File: config.mk
export PLATFORM = asap7
export DESIGN_NAME = one_cold_scan_decoder
export DESIGN_NICKNAME = d
export VERILOG_FILES = /design/src/rtl/one_cold_pkg.sv /design/src/rtl/one_cold_dec_n.sv /design/src/rtl/one_cold_scan_decoder.sv
export SDC_FILE = /design/constraint.sdc
export NUM_CORES = 1
export LEC_CHECK = 0
export BUFFER_PORTS_ARGS = -buffer_cell BUFx2_ASAP7_75t_R
export CAP_MARGIN = 0
export CORE_UTILIZATION = 50
export CORNER = BC
export CTS_BUF_LIST = BUFx16f_ASAP7_75t_R
export CTS_CLUSTER_SIZE = 14
export DETAILED_ROUTE_END_ITERATION = 8
export PLACE_DENSITY = 0.8
export RECOVER_POWER = 50
export SLEW_MARGIN = 5
export SYNTH_ARGS = -nofsm -noshare
export SYNTH_HDL_FRONTEND = slang
export SYNTH_SLANG_ARGS = --single-unit
File: constraint.sdc
# times in ps, capacitances in fF
create_clock -name clk -period 257 [get_ports clk]
set_input_delay 12.85 -clock clk [delete_from_list [all_inputs] [get_ports clk]]
set_output_delay 12.85 -clock clk [all_outputs]
set_load 10 [all_outputs]
File: src/rtl/one_cold_pkg.sv
// ---------------------------------------------------------------------------
// one_cold_pkg
// Shared types and helpers for the one-cold / one-hot scan decoder.
//   state_t       : sequencer states (blank, driving a position, blank gap)
//   MODE_AUTO     : mode input value selecting automatic scanning
//   MODE_MANUAL   : mode input value selecting a held, loadable index
//   inactive_vec  : idle level of every select line for a given polarity
// ---------------------------------------------------------------------------
package one_cold_pkg;

  typedef enum logic [1:0] {
    ST_BLANK = 2'd0,
    ST_DRIVE = 2'd1,
    ST_GAP   = 2'd2
  } state_t;

  localparam logic MODE_AUTO   = 1'b0;
  localparam logic MODE_MANUAL = 1'b1;

  // Widest supported decoder; callers slice the low N_OUT bits.
  localparam int MAX_OUT = 64;

  // All lines idle: high for one-cold outputs, low for one-hot outputs.
  function automatic logic [MAX_OUT-1:0] inactive_vec(input logic active_low);
    return active_low ? {MAX_OUT{1'b1}} : {MAX_OUT{1'b0}};
  endfunction

endpackage

File: src/rtl/one_cold_dec_n.sv
// ---------------------------------------------------------------------------
// one_cold_dec_n
// Combinational index-to-N_OUT decoder with selectable polarity.
// Ports:
//   idx   in  SEL_W   index of the line to activate
//   blank in  1       1 forces every line to its idle level
//   vec   out N_OUT   decoded lines (one-cold if ACTIVE_LOW, else one-hot)
// ---------------------------------------------------------------------------
module one_cold_dec_n
  import one_cold_pkg::*;
#(
  parameter int N_OUT      = 8,
  parameter int ACTIVE_LOW = 1,
  localparam int SEL_W     = (N_OUT > 1) ? $clog2(N_OUT) : 1
) (
  input  logic [SEL_W-1:0] idx,
  input  logic             blank,
  output logic [N_OUT-1:0] vec
);

  localparam logic [MAX_OUT-1:0] IDLE = inactive_vec(ACTIVE_LOW != 0);

  genvar gi;
  generate
    for (gi = 0; gi < N_OUT; gi++) begin : g_line
      assign vec[gi] = (!blank && (idx == SEL_W'(gi))) ? ~IDLE[gi] : IDLE[gi];
    end
  endgenerate

endmodule

File: src/rtl/one_cold_scan_decoder.sv
// ---------------------------------------------------------------------------
// one_cold_scan_decoder
// Registered one-cold/one-hot select-line decoder with a scan sequencer.
// Auto mode dwells DWELL cycles on each position with GAP blank cycles in
// between; manual mode holds an index loaded through sel_in/sel_load.
// Ports:
//   clk       in   system clock
//   rst       in   synchronous active-high reset
//   en        in   0 blanks outputs and freezes the sequencer
//   mode      in   0 = auto scan, 1 = manual
//   sel_in    in   index to load in manual mode
//   sel_load  in   single-cycle load strobe (manual mode only)
//   scan_mask in   (only with SCAN_MASK_EN) positions included in auto scan
//   res       out  decoded select lines, registered
//   cur_sel   out  index currently selected, registered
//   active    out  1 while res drives a position
//   wrap      out  one-cycle pulse when the scan passes index N_OUT-1
// Optional build macro: SCAN_MASK_EN adds scan_mask and masked skipping.
// ---------------------------------------------------------------------------
module one_cold_scan_decoder
  import one_cold_pkg::*;
#(
  parameter int N_OUT      = 8,
  parameter int DWELL      = 50000,
  parameter int GAP        = 1,
  parameter int ACTIVE_LOW = 1,
  localparam int SEL_W     = (N_OUT > 1) ? $clog2(N_OUT) : 1
) (
  input  logic             clk,
  input  logic             rst,
  input  logic             en,
  input  logic             mode,
  input  logic [SEL_W-1:0] sel_in,
  input  logic             sel_load,
`ifdef SCAN_MASK_EN
  input  logic [N_OUT-1:0] scan_mask,
`endif
  output logic [N_OUT-1:0] res,
  output logic [SEL_W-1:0] cur_sel,
  output logic             active,
  output logic             wrap
);

  localparam int DW_W = (DWELL > 1) ? $clog2(DWELL) : 1;
  localparam int GW_W = (GAP > 1) ? $clog2(GAP) : 1;
  localparam logic [MAX_OUT-1:0] IDLE = inactive_vec(ACTIVE_LOW != 0);

  state_t            state_reg, state_next;
  logic [SEL_W-1:0]  cur_sel_reg, sel_next;
  logic [DW_W-1:0]   dwell_cnt_reg, dwell_next;
  logic [GW_W-1:0]   gap_cnt_reg, gap_next;
  logic [N_OUT-1:0]  res_reg, dec_vec;
  logic              active_reg, active_next;
  logic              wrap_reg, wrap_next;

  logic              sel_valid, load_ok, dwell_done, gap_done;
  logic              mask_empty;
  logic [SEL_W-1:0]  adv_idx;
  logic              adv_wrap;

  // Indices beyond N_OUT-1 can only occur for non-power-of-2 N_OUT.
  assign sel_valid  = int'(sel_in) < N_OUT;
  assign load_ok    = (mode == MODE_MANUAL) && sel_load && sel_valid;
  assign dwell_done = int'(dwell_cnt_reg) == DWELL - 1;
  assign gap_done   = (GAP == 0) || (int'(gap_cnt_reg) == GAP - 1);

`ifdef SCAN_MASK_EN
  logic adv_found;
  int   adv_t;

  // Next enabled position after cur_sel, searching cyclically. With a
  // single enabled bit the search lands back on cur_sel itself.
  always_comb begin
    adv_idx   = cur_sel_reg;
    adv_found = 1'b0;
    adv_t     = 0;
    for (int k = 1; k <= N_OUT; k++) begin
      adv_t = int'(cur_sel_reg) + k;
      if (adv_t >= N_OUT) adv_t = adv_t - N_OUT;
      if (!adv_found && scan_mask[adv_t]) begin
        adv_idx   = SEL_W'(adv_t);
        adv_found = 1'b1;
      end
    end
  end

  assign mask_empty = (scan_mask == '0);
`else
  assign adv_idx    = (cur_sel_reg == SEL_W'(N_OUT - 1)) ? '0 : cur_sel_reg + 1'b1;
  assign mask_empty = 1'b0;
`endif

  // Any advance that does not move to a higher index has passed N_OUT-1.
  assign adv_wrap = (adv_idx <= cur_sel_reg);

  always_comb begin
    state_next = state_reg;
    sel_next   = cur_sel_reg;
    dwell_next = dwell_cnt_reg;
    gap_next   = gap_cnt_reg;
    wrap_next  = 1'b0;
    if (!en) begin
      state_next = ST_BLANK;
      dwell_next = '0;
      gap_next   = '0;
    end else begin
      case (state_reg)
        ST_BLANK: begin
          dwell_next = '0;
          gap_next   = '0;
          // A load arriving while blanked only retargets cur_sel; the
          // new position is driven from the following edge.
          if (load_ok)
            sel_next = sel_in;
          else if ((mode == MODE_AUTO) && mask_empty)
            state_next = ST_GAP;
          else
            state_next = ST_DRIVE;
        end
        ST_DRIVE: begin
          if (mode == MODE_MANUAL) begin
            dwell_next = '0;
            if (load_ok) sel_next = sel_in;
          end else if (dwell_done) begin
            dwell_next = '0;
            if ((GAP == 0) && !mask_empty) begin
              sel_next  = adv_idx;
              wrap_next = adv_wrap;
            end else begin
              state_next = ST_GAP;
              gap_next   = '0;
            end
          end else begin
            dwell_next = dwell_cnt_reg + 1'b1;
          end
        end
        ST_GAP: begin
          if (mode == MODE_MANUAL) begin
            // Switching to manual abandons the gap and re-drives cur_sel.
            state_next = ST_DRIVE;
            dwell_next = '0;
            gap_next   = '0;
            if (load_ok) sel_next = sel_in;
          end else if (mask_empty) begin
            state_next = ST_GAP;
          end else if (gap_done) begin
            state_next = ST_DRIVE;
            sel_next   = adv_idx;
            wrap_next  = adv_wrap;
            dwell_next = '0;
            gap_next   = '0;
          end else begin
            gap_next = gap_cnt_reg + 1'b1;
          end
        end
        default: state_next = ST_BLANK;
      endcase
    end
  end

  assign active_next = (state_next == ST_DRIVE);

  // Decode the next-state index so res registers on the same edge as
  // cur_sel and active.
  one_cold_dec_n #(
    .N_OUT      (N_OUT),
    .ACTIVE_LOW (ACTIVE_LOW)
  ) u_dec (
    .idx   (sel_next),
    .blank (!active_next),
    .vec   (dec_vec)
  );

  always_ff @(posedge clk) begin
    if (rst) begin
      state_reg     <= ST_BLANK;
      cur_sel_reg   <= '0;
      dwell_cnt_reg <= '0;
      gap_cnt_reg   <= '0;
      res_reg       <= IDLE[N_OUT-1:0];
      active_reg    <= 1'b0;
      wrap_reg      <= 1'b0;
    end else begin
      state_reg     <= state_next;
      cur_sel_reg   <= sel_next;
      dwell_cnt_reg <= dwell_next;
      gap_cnt_reg   <= gap_next;
      res_reg       <= dec_vec;
      active_reg    <= active_next;
      wrap_reg      <= wrap_next;
    end
  end

  assign res     = res_reg;
  assign cur_sel = cur_sel_reg;
  assign active  = active_reg;
  assign wrap    = wrap_reg;

endmodule
==> results of run 1 <==
==> power groups by stage <==
stage / registers, uW / clock network [uW] / logic (uW)
2_1_floorplan: 185 / 0 / 23.4
3_3_place_gp: 185 / 0 / 29.6
3_5_place_dp: 185 / 0 / 29.6
4_1_cts: 181 / 261 / 29.7
5_1_grt: 181 / 267 / 30.7
6_report: 181 / 259 / 29.5
==> final cells by class <==
| type | count | area [um^2] |
|---|---|---|
| tap | 48 | 1.40 |
| sequential | 30 | 8.75 |
| multi-input combinational | 124 | 12.5 |
| inverter | 22 | 0.962 |
| clock buffer | 5 | 1.60 |
| fill | 244 | 16.2 |
| timing repair buffer | 24 | 1.78 |
| clock inverter | 3 | 0.160 |
==> cell usage in the layout (no fill, tap or decap), types with 2 or more instances in the layout <==
cell type and n:
INVx2 2, AOI21x1 2, INVx1 23, AO32x1 3, OR3x1 15, OR5x1 2
AND2x2 10, OR4x1 6, OR2x2 4, BUFx3 2, AO21x1 5, NOR2x1 12
DFFHQNx1 30, AND5x1 2, AND3x1 17, AND2x4 4, AND4x1 6, BUFx16f 5
OR4x2 2, BUFx2 22, OA21x2 11, NOR3x1 2, NAND2x1 9, OAI21x1 3
XOR2x2 3
==> critical path, cell delays in order (launching register included) <==
cell      delay (ps)
DFFHQNx1          48
OR5x1             45
OR4x2             44
OR4x2             34
XOR2x2            25
AND2x4            13
==> layer usage <==
layer  global-route usage, %  wire [um]  vias to the layer above  share of wire, %
M2                      13.8        153                      824                41
M5                      2.53         10                        0               2.7
M1                         -          -                      679                 -
M7                         0          0                        -                 0
M4                      2.68         34                       13               9.2
M6                         0          0                        0                 0
M3                      12.3        169                       78                46
==> path summary, 6_finish.rpt <==
check                                        from                end  slack (ps)  cells past startpoint
worst max-delay path             dwell_cnt_reg[2]  dwell_cnt_reg[10]          35                      5
worst min-delay path                          rst             active           7                      3
worst min register to register  dwell_cnt_reg[14]  dwell_cnt_reg[14]          48                      2
worst max register to register   dwell_cnt_reg[2]  dwell_cnt_reg[10]          35                      5
==> stage by stage <==
step | utilization, % | worst slack [ps]
final | 62.6 | 34.6
after floorplan | - | 39.8
after global placement | 58.6 | 35.0
after global routing | 62.6 | 31.9
after detailed placement | 58.6 | 33.0
after CTS | 62.7 | 35.2
==> Yosys cell counts, types with 3 or more instances <==
master	count	share of area [%]
AND3x1	17	6.5
BUFx2	5	1.6
OR3x1	15	5.8
AND2x2	10	3.8
AO21x1	5	1.9
INVx1	22	4.2
AND4x1	6	2.7
AO32x1	3	1.5
OAI21x1	3	1.5
OR2x2	4	1.5
DFFHQNx1	30	38
NAND2x1	9	3.5
OA21x2	11	4.9
NOR2x1	12	4.6
XOR2x2	3	2.1
AND2x4	4	2.6
OR4x1	6	2.7
==> kinds of logic (layout without fill, tap and decap cells) <==
kind of cell | Yosys count | count (layout) | share of synthesized area (%)
compound gates | 26 | 26 | 12.2
xor+xnor | 4 | 4 | 2.81
buf+inv | 29 | 54 | 6.84
flops | 30 | 30 | 38.3
simple gates | 94 | 94 | 39.8
==> results.toml, run 1 <==
[run_status]
status = "completed"

[timing]
max_freq_ghz = 4.50
fin_setup_tns_ps = 0
fin_crit_sh_pct = 86.5
finClkSkew_ps = 1.56
grt_setup_unrepaired = "no"
min_period_ps = 222
hold_viol_final = 0
whs_ps = 6.89
setup_viol = 0
final_max_slew_viol_count = 0
tightest_slew_ps = 51.3
relSlewSlack_pct = 84.0

[detailed_routing]
dr.pass1.iters = 2
route.detailed.drc = 0
wl_per_cell_um = 1.44
drt_iter0_drc = 23
drtAntennaViolNets = 0
viasPerCell = 6.23
routed_wl_um = 369
via_count = 1594

[finish]
diodes = 0
finalInstanceArea_um2 = 27.2
instances_no_fill = 256
largest_reg_flops = 16
final_nets = 215
drive_gt1_share_pct = 32.7
syn2layout_area_growth_pct = 19.0

[floorplanning]
fp-row-count = 24
die_area_um2 = 76.7
ios = 21
die_width_um = 8.76
initial_core_util_pct = 52.6
die_h_um = 8.76
design.core.area_um2 = 43.4

[clock_tree]
htree_levels = 2
path_clk_slew_ps = 7
postCtsSetupBuffers = 0
clock_path_buffers = 2
tritoncts = "built"
insertion_delay_ps = 31
cts.repair.resized = 0
hold_buffers = 0
cts_sinks = 30
numCtsBuffers = 5
cts-root-buf = "BUFx16f"

[synth]
syn_inst = 183
syn_area_um2 = 22.8
async_flop_share_pct = 0
synth_flop_cell = "DFFHQNx1"
ys_types = 30
syn_nets = 191
ys_ff_latch = 30
synth_area_per_cell_um2 = 0.125
synth_seq_area_share_pct = 38.3
ys.warnings.count = 1

[placed_design]
dp.cells = 248
place_hpwl_um = 277
gp_congestion = 0.496
place_area_um2 = 25.4
io_buffers = 20

[worst_setup_path]
crit_arrival_ps = 243
start_kind = "register"
cp-end-kind = "register"
cp.required_ps = 277
crit_path_max_fanout = 7
critPathKind = "register to register"

[grt]
grt_overflow = 0
grt_max_degree = 12
grt_pass1_vias = 1453
grt_pass1_wl_um = 622
grtUsageTotal_pct = 6.39

[power_and_ir_drop]
total_power_uw = 470
p_switching_uw = 99.0
leakagePower_uw = 0.0177
p_clk_share_pct = 55.1
sw_frac_of_total_pct = 21.1
power_frac_seq_pct = 38.6
pwr-share-comb_pct = 6.3
intPower_uw = 371
power_density_nw_per_um2 = 17300
max-vdd-ir-drop_mv = 4.31

[min_path]
hold_path_class = "input port to register"

[flow_run]
drv_cap = 0
Note: power is estimated with default switching activity, not from simulation.
==> run 2: changes to the inputs <==
--- a/config.mk
+++ b/config.mk
@@ -5,6 +5,7 @@
 export SDC_FILE = /design/constraint.sdc
 export NUM_CORES = 1
 export LEC_CHECK = 0
+export ABC_AREA = 1
 export BUFFER_PORTS_ARGS = -buffer_cell BUFx2_ASAP7_75t_R
 export CAP_MARGIN = 0
 export CORE_UTILIZATION = 50
@@ -12,7 +13,7 @@
 export CTS_BUF_LIST = BUFx16f_ASAP7_75t_R
 export CTS_CLUSTER_SIZE = 14
 export DETAILED_ROUTE_END_ITERATION = 8
-export PLACE_DENSITY = 0.8
+export PLACE_DENSITY = 0.79
 export RECOVER_POWER = 50
 export SLEW_MARGIN = 5
 export SYNTH_ARGS = -nofsm -noshare
==> results.toml, run 2 <==
[clock_tree]
cts_sinks = 30
cts.repair.resized = 0
path_clk_slew_ps = 8
insertion_delay_ps = 32
clock_path_buffers = 2
tritoncts = "built"
numCtsBuffers = 5
htree_levels = 2
cts-root-buf = "BUFx16f"

[min_path]
hold_path_class = "input port to register"
hold_depth = 3

[power_and_ir_drop]
power_density_nw_per_um2 = 16500
leakagePower_uw = 0.0179
max-vdd-ir-drop_mv = 6.05
total_power_uw = 504

[timing]
min_period_ps = 230
tightest_slew_ps = 83.7
hold_viol_final = 0
finClkSkew_ps = 3.33
fin_crit_sh_pct = 89.5
grt_setup_unrepaired = "no"
final_max_slew_viol_count = 0
max_freq_ghz = 4.35
relSlewSlack_pct = 73.8
setup_viol = 0
fin_setup_tns_ps = 0

[finish]
syn2layout_area_growth_pct = 15.8
diodes = 0
instances_no_fill = 300
largest_reg_flops = 16
drive_gt1_share_pct = 19.4
final_cell_mix = "INVx1, NOR2x1, NAND2x1"
finalInstanceArea_um2 = 30.6
fin_util_pct = 60.2
layout_commonest_cell = "INVx1"
final_nets = 255

[detailed_routing]
route.detailed.drc = 0
wl_per_cell_um = 1.24
drtAntennaViolNets = 0
routed_wl_um = 373
drt_iter0_drc = 37
viasPerCell = 5.48
dr.pass1.iters = 2
via_count = 1645

[synth]
ys_ff_latch = 30
synthTopCellsByCount = "INVx1, NOR2x1, NAND2x1, DFFHQNx1, AND3x1"
synth.top_cell.area_share_pct = 33.1
synth_area_per_cell_um2 = 0.118
async_flop_share_pct = 0
syn_area_um2 = 26.4
yosysMostFrequentCell = "INVx1"
syn_nets = 232
synth_seq_area_share_pct = 33.1
ys_types = 23
synth_top_area_cell = "DFFHQNx1"
synth_flop_cell = "DFFHQNx1"
syn_inst = 224
ys.warnings.count = 1
synth_area_leaders = "DFFHQNx1, NOR2x1, NAND2x1"

[placed_design]
dp.cells = 291
io_buffers = 20
gp_congestion = 0.485
place_hpwl_um = 302
place_area_um2 = 28.8

[worst_setup_path]
cp_num_cells = 8
cp.required_ps = 275
rr_worst_depth = 8
cp-end-kind = "register"
crit_slowest_cell = "DFFHQNx1"
critical_path_buf_inv_count = 1
critPathKind = "register to register"
cpMostUsedCell = "NOR2x1"
cpLargestDelayFamily = "simple AND/OR/NAND/NOR gates"
cp_slowest_stage_delay_ps = 53
start_kind = "register"
path_cells = "NOR2x1 > NOR2x2 > NOR2x1 > INVx2 > OAI21x1 > NAND2x1 > NOR2x1 > NAND3x1"
crit_arrival_ps = 248
crit_path_max_fanout = 8

[grt]
grt_overflow = 0
use_m2_pct = 13.8
grt_pass1_wl_um = 653
use_m4_pct = 2.55
top_usage_layer = "M2"
grt_pass1_vias = 1566
grtUsageTotal_pct = 5.83
grt_max_degree = 11
grtUsagem3_pct = 10.6

[run_status]
status = "completed"

[floorplanning]
die_width_um = 9.27
design.core.area_um2 = 50.8
ios = 21
die_area_um2 = 85.9
die_h_um = 9.27
initial_core_util_pct = 52.0
fp-row-count = 26

[flow_run]
drv_cap = 0
run 2: metal layers:
layer | routed length [um] | vias up
M4 | 25 | 11
M2 | 170 | 851
M5 | 8 | 0
M7 | 0 | -
M3 | 169 | 54
M1 | - | 729
M6 | 0 | 0
run 2: logic make-up after synthesis:
logic type | count (synthesis) | synth area share, %
compound gates | 24 | 10.2
xor+xnor | 3 | 1.82
buf+inv | 52 | 10.6
flops | 30 | 33.1
simple gates | 115 | 44.2
run 2: repair_timing:
action,4_1_cts,5_1_grt
hold buffers,1,0
setup buffers,0,0
endpoints found under the hold margin,3,0
run 2: per-stage QoR:
stage          hold WS (ps)  setup WS (ps)
6_report               7.83           27.0
5_1_grt                9.33           18.9
4_1_cts                8.62           42.2
3_5_place_dp           30.5           46.3
3_3_place_gp           30.5           49.6
2_1_floorplan          27.9           63.3
run 2: worst min-delay path, cell delays in order:
cell	delay, ps
BUFx2	10
BUFx2	17
NOR2x1	10
run 2: where the power goes:
part	leakage (uW)	internal (uW)	total (uW)	switching, uW
logic	0.0116	16.4	53.6	37.2
clock network	0.00176	182	266	84.8
registers	0.00462	181	184	2.87
run 2: worst paths after layout:
path	from	end	slack [ps]
hold reg to reg	dwell_cnt_reg[9]	dwell_cnt_reg[9]	45
setup reg to reg	state_reg[1]	res[4]	27
setup / recovery	state_reg[1]	res[4]	27
hold / removal	rst	cur_sel[1]	8
run 2: cell type report:
cell class / count / area [um^2]
Inverter: 45 / 2.03
Sequential cell: 30 / 8.75
Clock buffer: 5 / 1.60
Clock inverter: 3 / 0.204
Timing Repair Buffer: 23 / 1.68
Multi-Input combinational cell: 142 / 14.8
Fill cell: 287 / 20.2
Tap cell: 52 / 1.52
==> run 3: changes to the inputs <==
--- a/config.mk
+++ b/config.mk
@@ -15,7 +15,8 @@
 export DETAILED_ROUTE_END_ITERATION = 8
 export PLACE_DENSITY = 0.79
 export RECOVER_POWER = 50
-export SLEW_MARGIN = 5
 export SYNTH_ARGS = -nofsm -noshare
 export SYNTH_HDL_FRONTEND = slang
+export SYNTH_HIERARCHICAL = 1
+export SYNTH_MINIMUM_KEEP_SIZE = 0
 export SYNTH_SLANG_ARGS = --single-unit
==> results.toml, run 3 <==
[run_status]
status = "completed"

[worst_setup_path]
cp_num_cells = 8
r2r_slack_ps = 44
timing.rr.end = "res[3]"
rr_startpoint = "state_reg[1]"
critPathKind = "register to register"
crit_start = "state_reg[1]"
start_kind = "register"
path_cells = "NOR2x1 > AO21x1 > AOI211x1 > OAI21x1 > NAND2x1 > NOR2x1 > NAND2x1 > OR2x2"
rr_worst_depth = 8
cp-end-kind = "register"
cp_slowest_stage_delay_ps = 48
crit_path_max_fanout = 7
crit_end = "res[3]"
cpLargestDelayFamily = "simple AND/OR/NAND/NOR gates"
critical_path_buf_inv_count = 0
crit_arrival_ps = 233
cp.required_ps = 277
crit_slowest_cell = "DFFHQNx1"

[detailed_routing]
drt_iter0_drc = 15
route.detailed.drc = 0
wl_m2_um = 154
via_count = 1561
m3_length_um = 160
routed.top_layer = "M5"
dr.pass1.iters = 2
drtAntennaViolNets = 0
viasPerCell = 5.48
wl_per_cell_um = 1.25
wl_m4_um = 33
routed_wl_um = 357

[power_and_ir_drop]
power_density_nw_per_um2 = 16500
max-vdd-ir-drop_mv = 4.85
p_switching_uw = 110
leakagePower_uw = 0.0177
power_frac_seq_pct = 37.9
pwr-share-comb_pct = 8.0
intPower_uw = 374
sw_frac_of_total_pct = 22.8
p_clk_share_pct = 54.2

[finish]
multi_input_comb_area_um2 = 13.9
syn2layout_area_growth_pct = 17.5
drive_gt1_share_pct = 25.1
instances_no_fill = 285
largest_reg_flops = 16
register_area_um2 = 8.75
fillers = 280
final_nets = 242
final_cell_mix = "INVx1, NAND2x1, DFFHQNx1"
diodes = 0
layout_commonest_cell = "INVx1"

[floorplanning]
ios = 21
fp-row-count = 25
die_area_um2 = 82.1
die_width_um = 9.06
initial_core_util_pct = 52.6
die_h_um = 9.06
design.core.area_um2 = 47.4

[timing]
grt_setup_unrepaired = "no"
final_max_slew_viol_count = 0
relSlewSlack_pct = 79.1
finClkSkew_ps = 2.19
max_freq_ghz = 4.69
min_period_ps = 213
setup_viol = 0
whs_ps = 4.26
fin_crit_sh_pct = 82.9
fin_setup_tns_ps = 0
hold_viol_final = 0
tightest_slew_ps = 67.0

[synth]
synth_area_leaders = "DFFHQNx1, NAND2x1, NOR2x1"
synth_flop_cell = "DFFHQNx1"
synth_fa_ha_area_share_pct = 0
synth_seq_area_share_pct = 35.1
synth.top_cell.area_share_pct = 35.1
synth-simple-area-share_pct = 42.1
synth_compound_area_share_pct = 12.2
ys_types = 25
async_flop_share_pct = 0
yosys.area_share.xor_xnor_pct = 1.93
synth_comb_area_leader = "simple AND/OR/NAND/NOR gates"
syn_nets = 217
syn_area_um2 = 24.9
synthTopCellsByCount = "INVx1, NAND2x1, DFFHQNx1, NOR2x1, AND3x1"
ys.warnings.count = 33
syn_inst = 209
synth_area_per_cell_um2 = 0.119
synth_top_area_cell = "DFFHQNx1"
yosysMostFrequentCell = "INVx1"
ys_ff_latch = 30

[grt]
grt_pass1_wl_um = 613
grt_pass1_vias = 1414
grt_max_degree = 13
grtUsageTotal_pct = 6.07
grt_overflow = 0

[placed_design]
dp.cells = 277
gp_congestion = 0.522
place_hpwl_um = 276
io_buffers = 20

[clock_tree]
hold_buffers = 0
cts.repair.resized = 0
tritoncts = "built"
cts_sinks = 30
postCtsSetupBuffers = 0
htree_levels = 2
numCtsBuffers = 5
cts-root-buf = "BUFx16f"
insertion_delay_ps = 31
clock_path_buffers = 2
path_clk_slew_ps = 7

[min_path]
hold_path_class = "input port to register"

[flow_run]
drv_cap = 0
run 3: cell types whose count changed in the layout (fill, tap and decap cells not counted), moves of 4 or more:
| cell | previous run | this run |
|---|---|---|
| NAND3x1 | 12 | 1 |
| AND3x1 | 15 | 10 |
| NOR2x2 | 1 | 5 |
| NOR2x1 | 39 | 27 |
| OR2x2 | 0 | 8 |
run 3: area by class of cell:
type / instances / area share [%]
clock buffers: 5 / 5.47
clock inverters: 3 / 0.647
inverters: 42 / 6.57
multi-input cells: 135 / 47.5
flip-flops and latches: 30 / 29.9
well taps: 50 / 4.98
repair buffers: 20 / 4.98
run 3: power by group through the flow:
stage          Combinational [uW]  Sequential, uW  Clock (uW)
2_1_floorplan                32.4             187           0
3_3_place_gp                 38.5             187           0
3_5_place_dp                 38.6             188           0
4_1_cts                      38.8             184         265
5_1_grt                      40.3             183         272
6_report                     38.6             184         262
run 3: per-layer routing:
metal / vias to the layer above / track usage [%]
M7: - / 0
M6: 0 / 0
M5: 0 / 2.38
M4: 14 / 3.00
M3: 53 / 10.5
M2: 810 / 14.0
M1: 684 / -
run 3: kinds of logic (layout without fill, tap and decap cells):
logic type	Yosys count	after routing
AND/OR/NAND/NOR	106	106
buffers and inverters	44	70
flip-flops	30	30
AO/OA/AOI/OAI	26	26
XOR/XNOR	3	3
run 3: per-stage QoR:
stage               instance area [um^2]  power (uW)  utilization (%)  worst slack (ps)
floorplan                           24.9         220                -              53.1
global placement                    27.6         226             58.3              50.0
detailed placement                  27.6         226             58.3              48.4
CTS                                 29.4         487             62.1              50.4
global route                        29.3         495             61.8              36.4
finish                              29.3         485             61.8              44.0
run 3: how the worst min path moves through the flow:
stage          start    endpoint  slack, ps  depth (start not counted)
2_1_floorplan    rst      res[7]         18                          1
3_3_place_gp     rst  cur_sel[0]         35                          2
3_5_place_dp     rst  cur_sel[1]         35                          2
4_1_cts          rst  cur_sel[2]          3                          2
5_1_grt          rst  cur_sel[2]          4                          2
6_report         rst  cur_sel[2]          4                          2
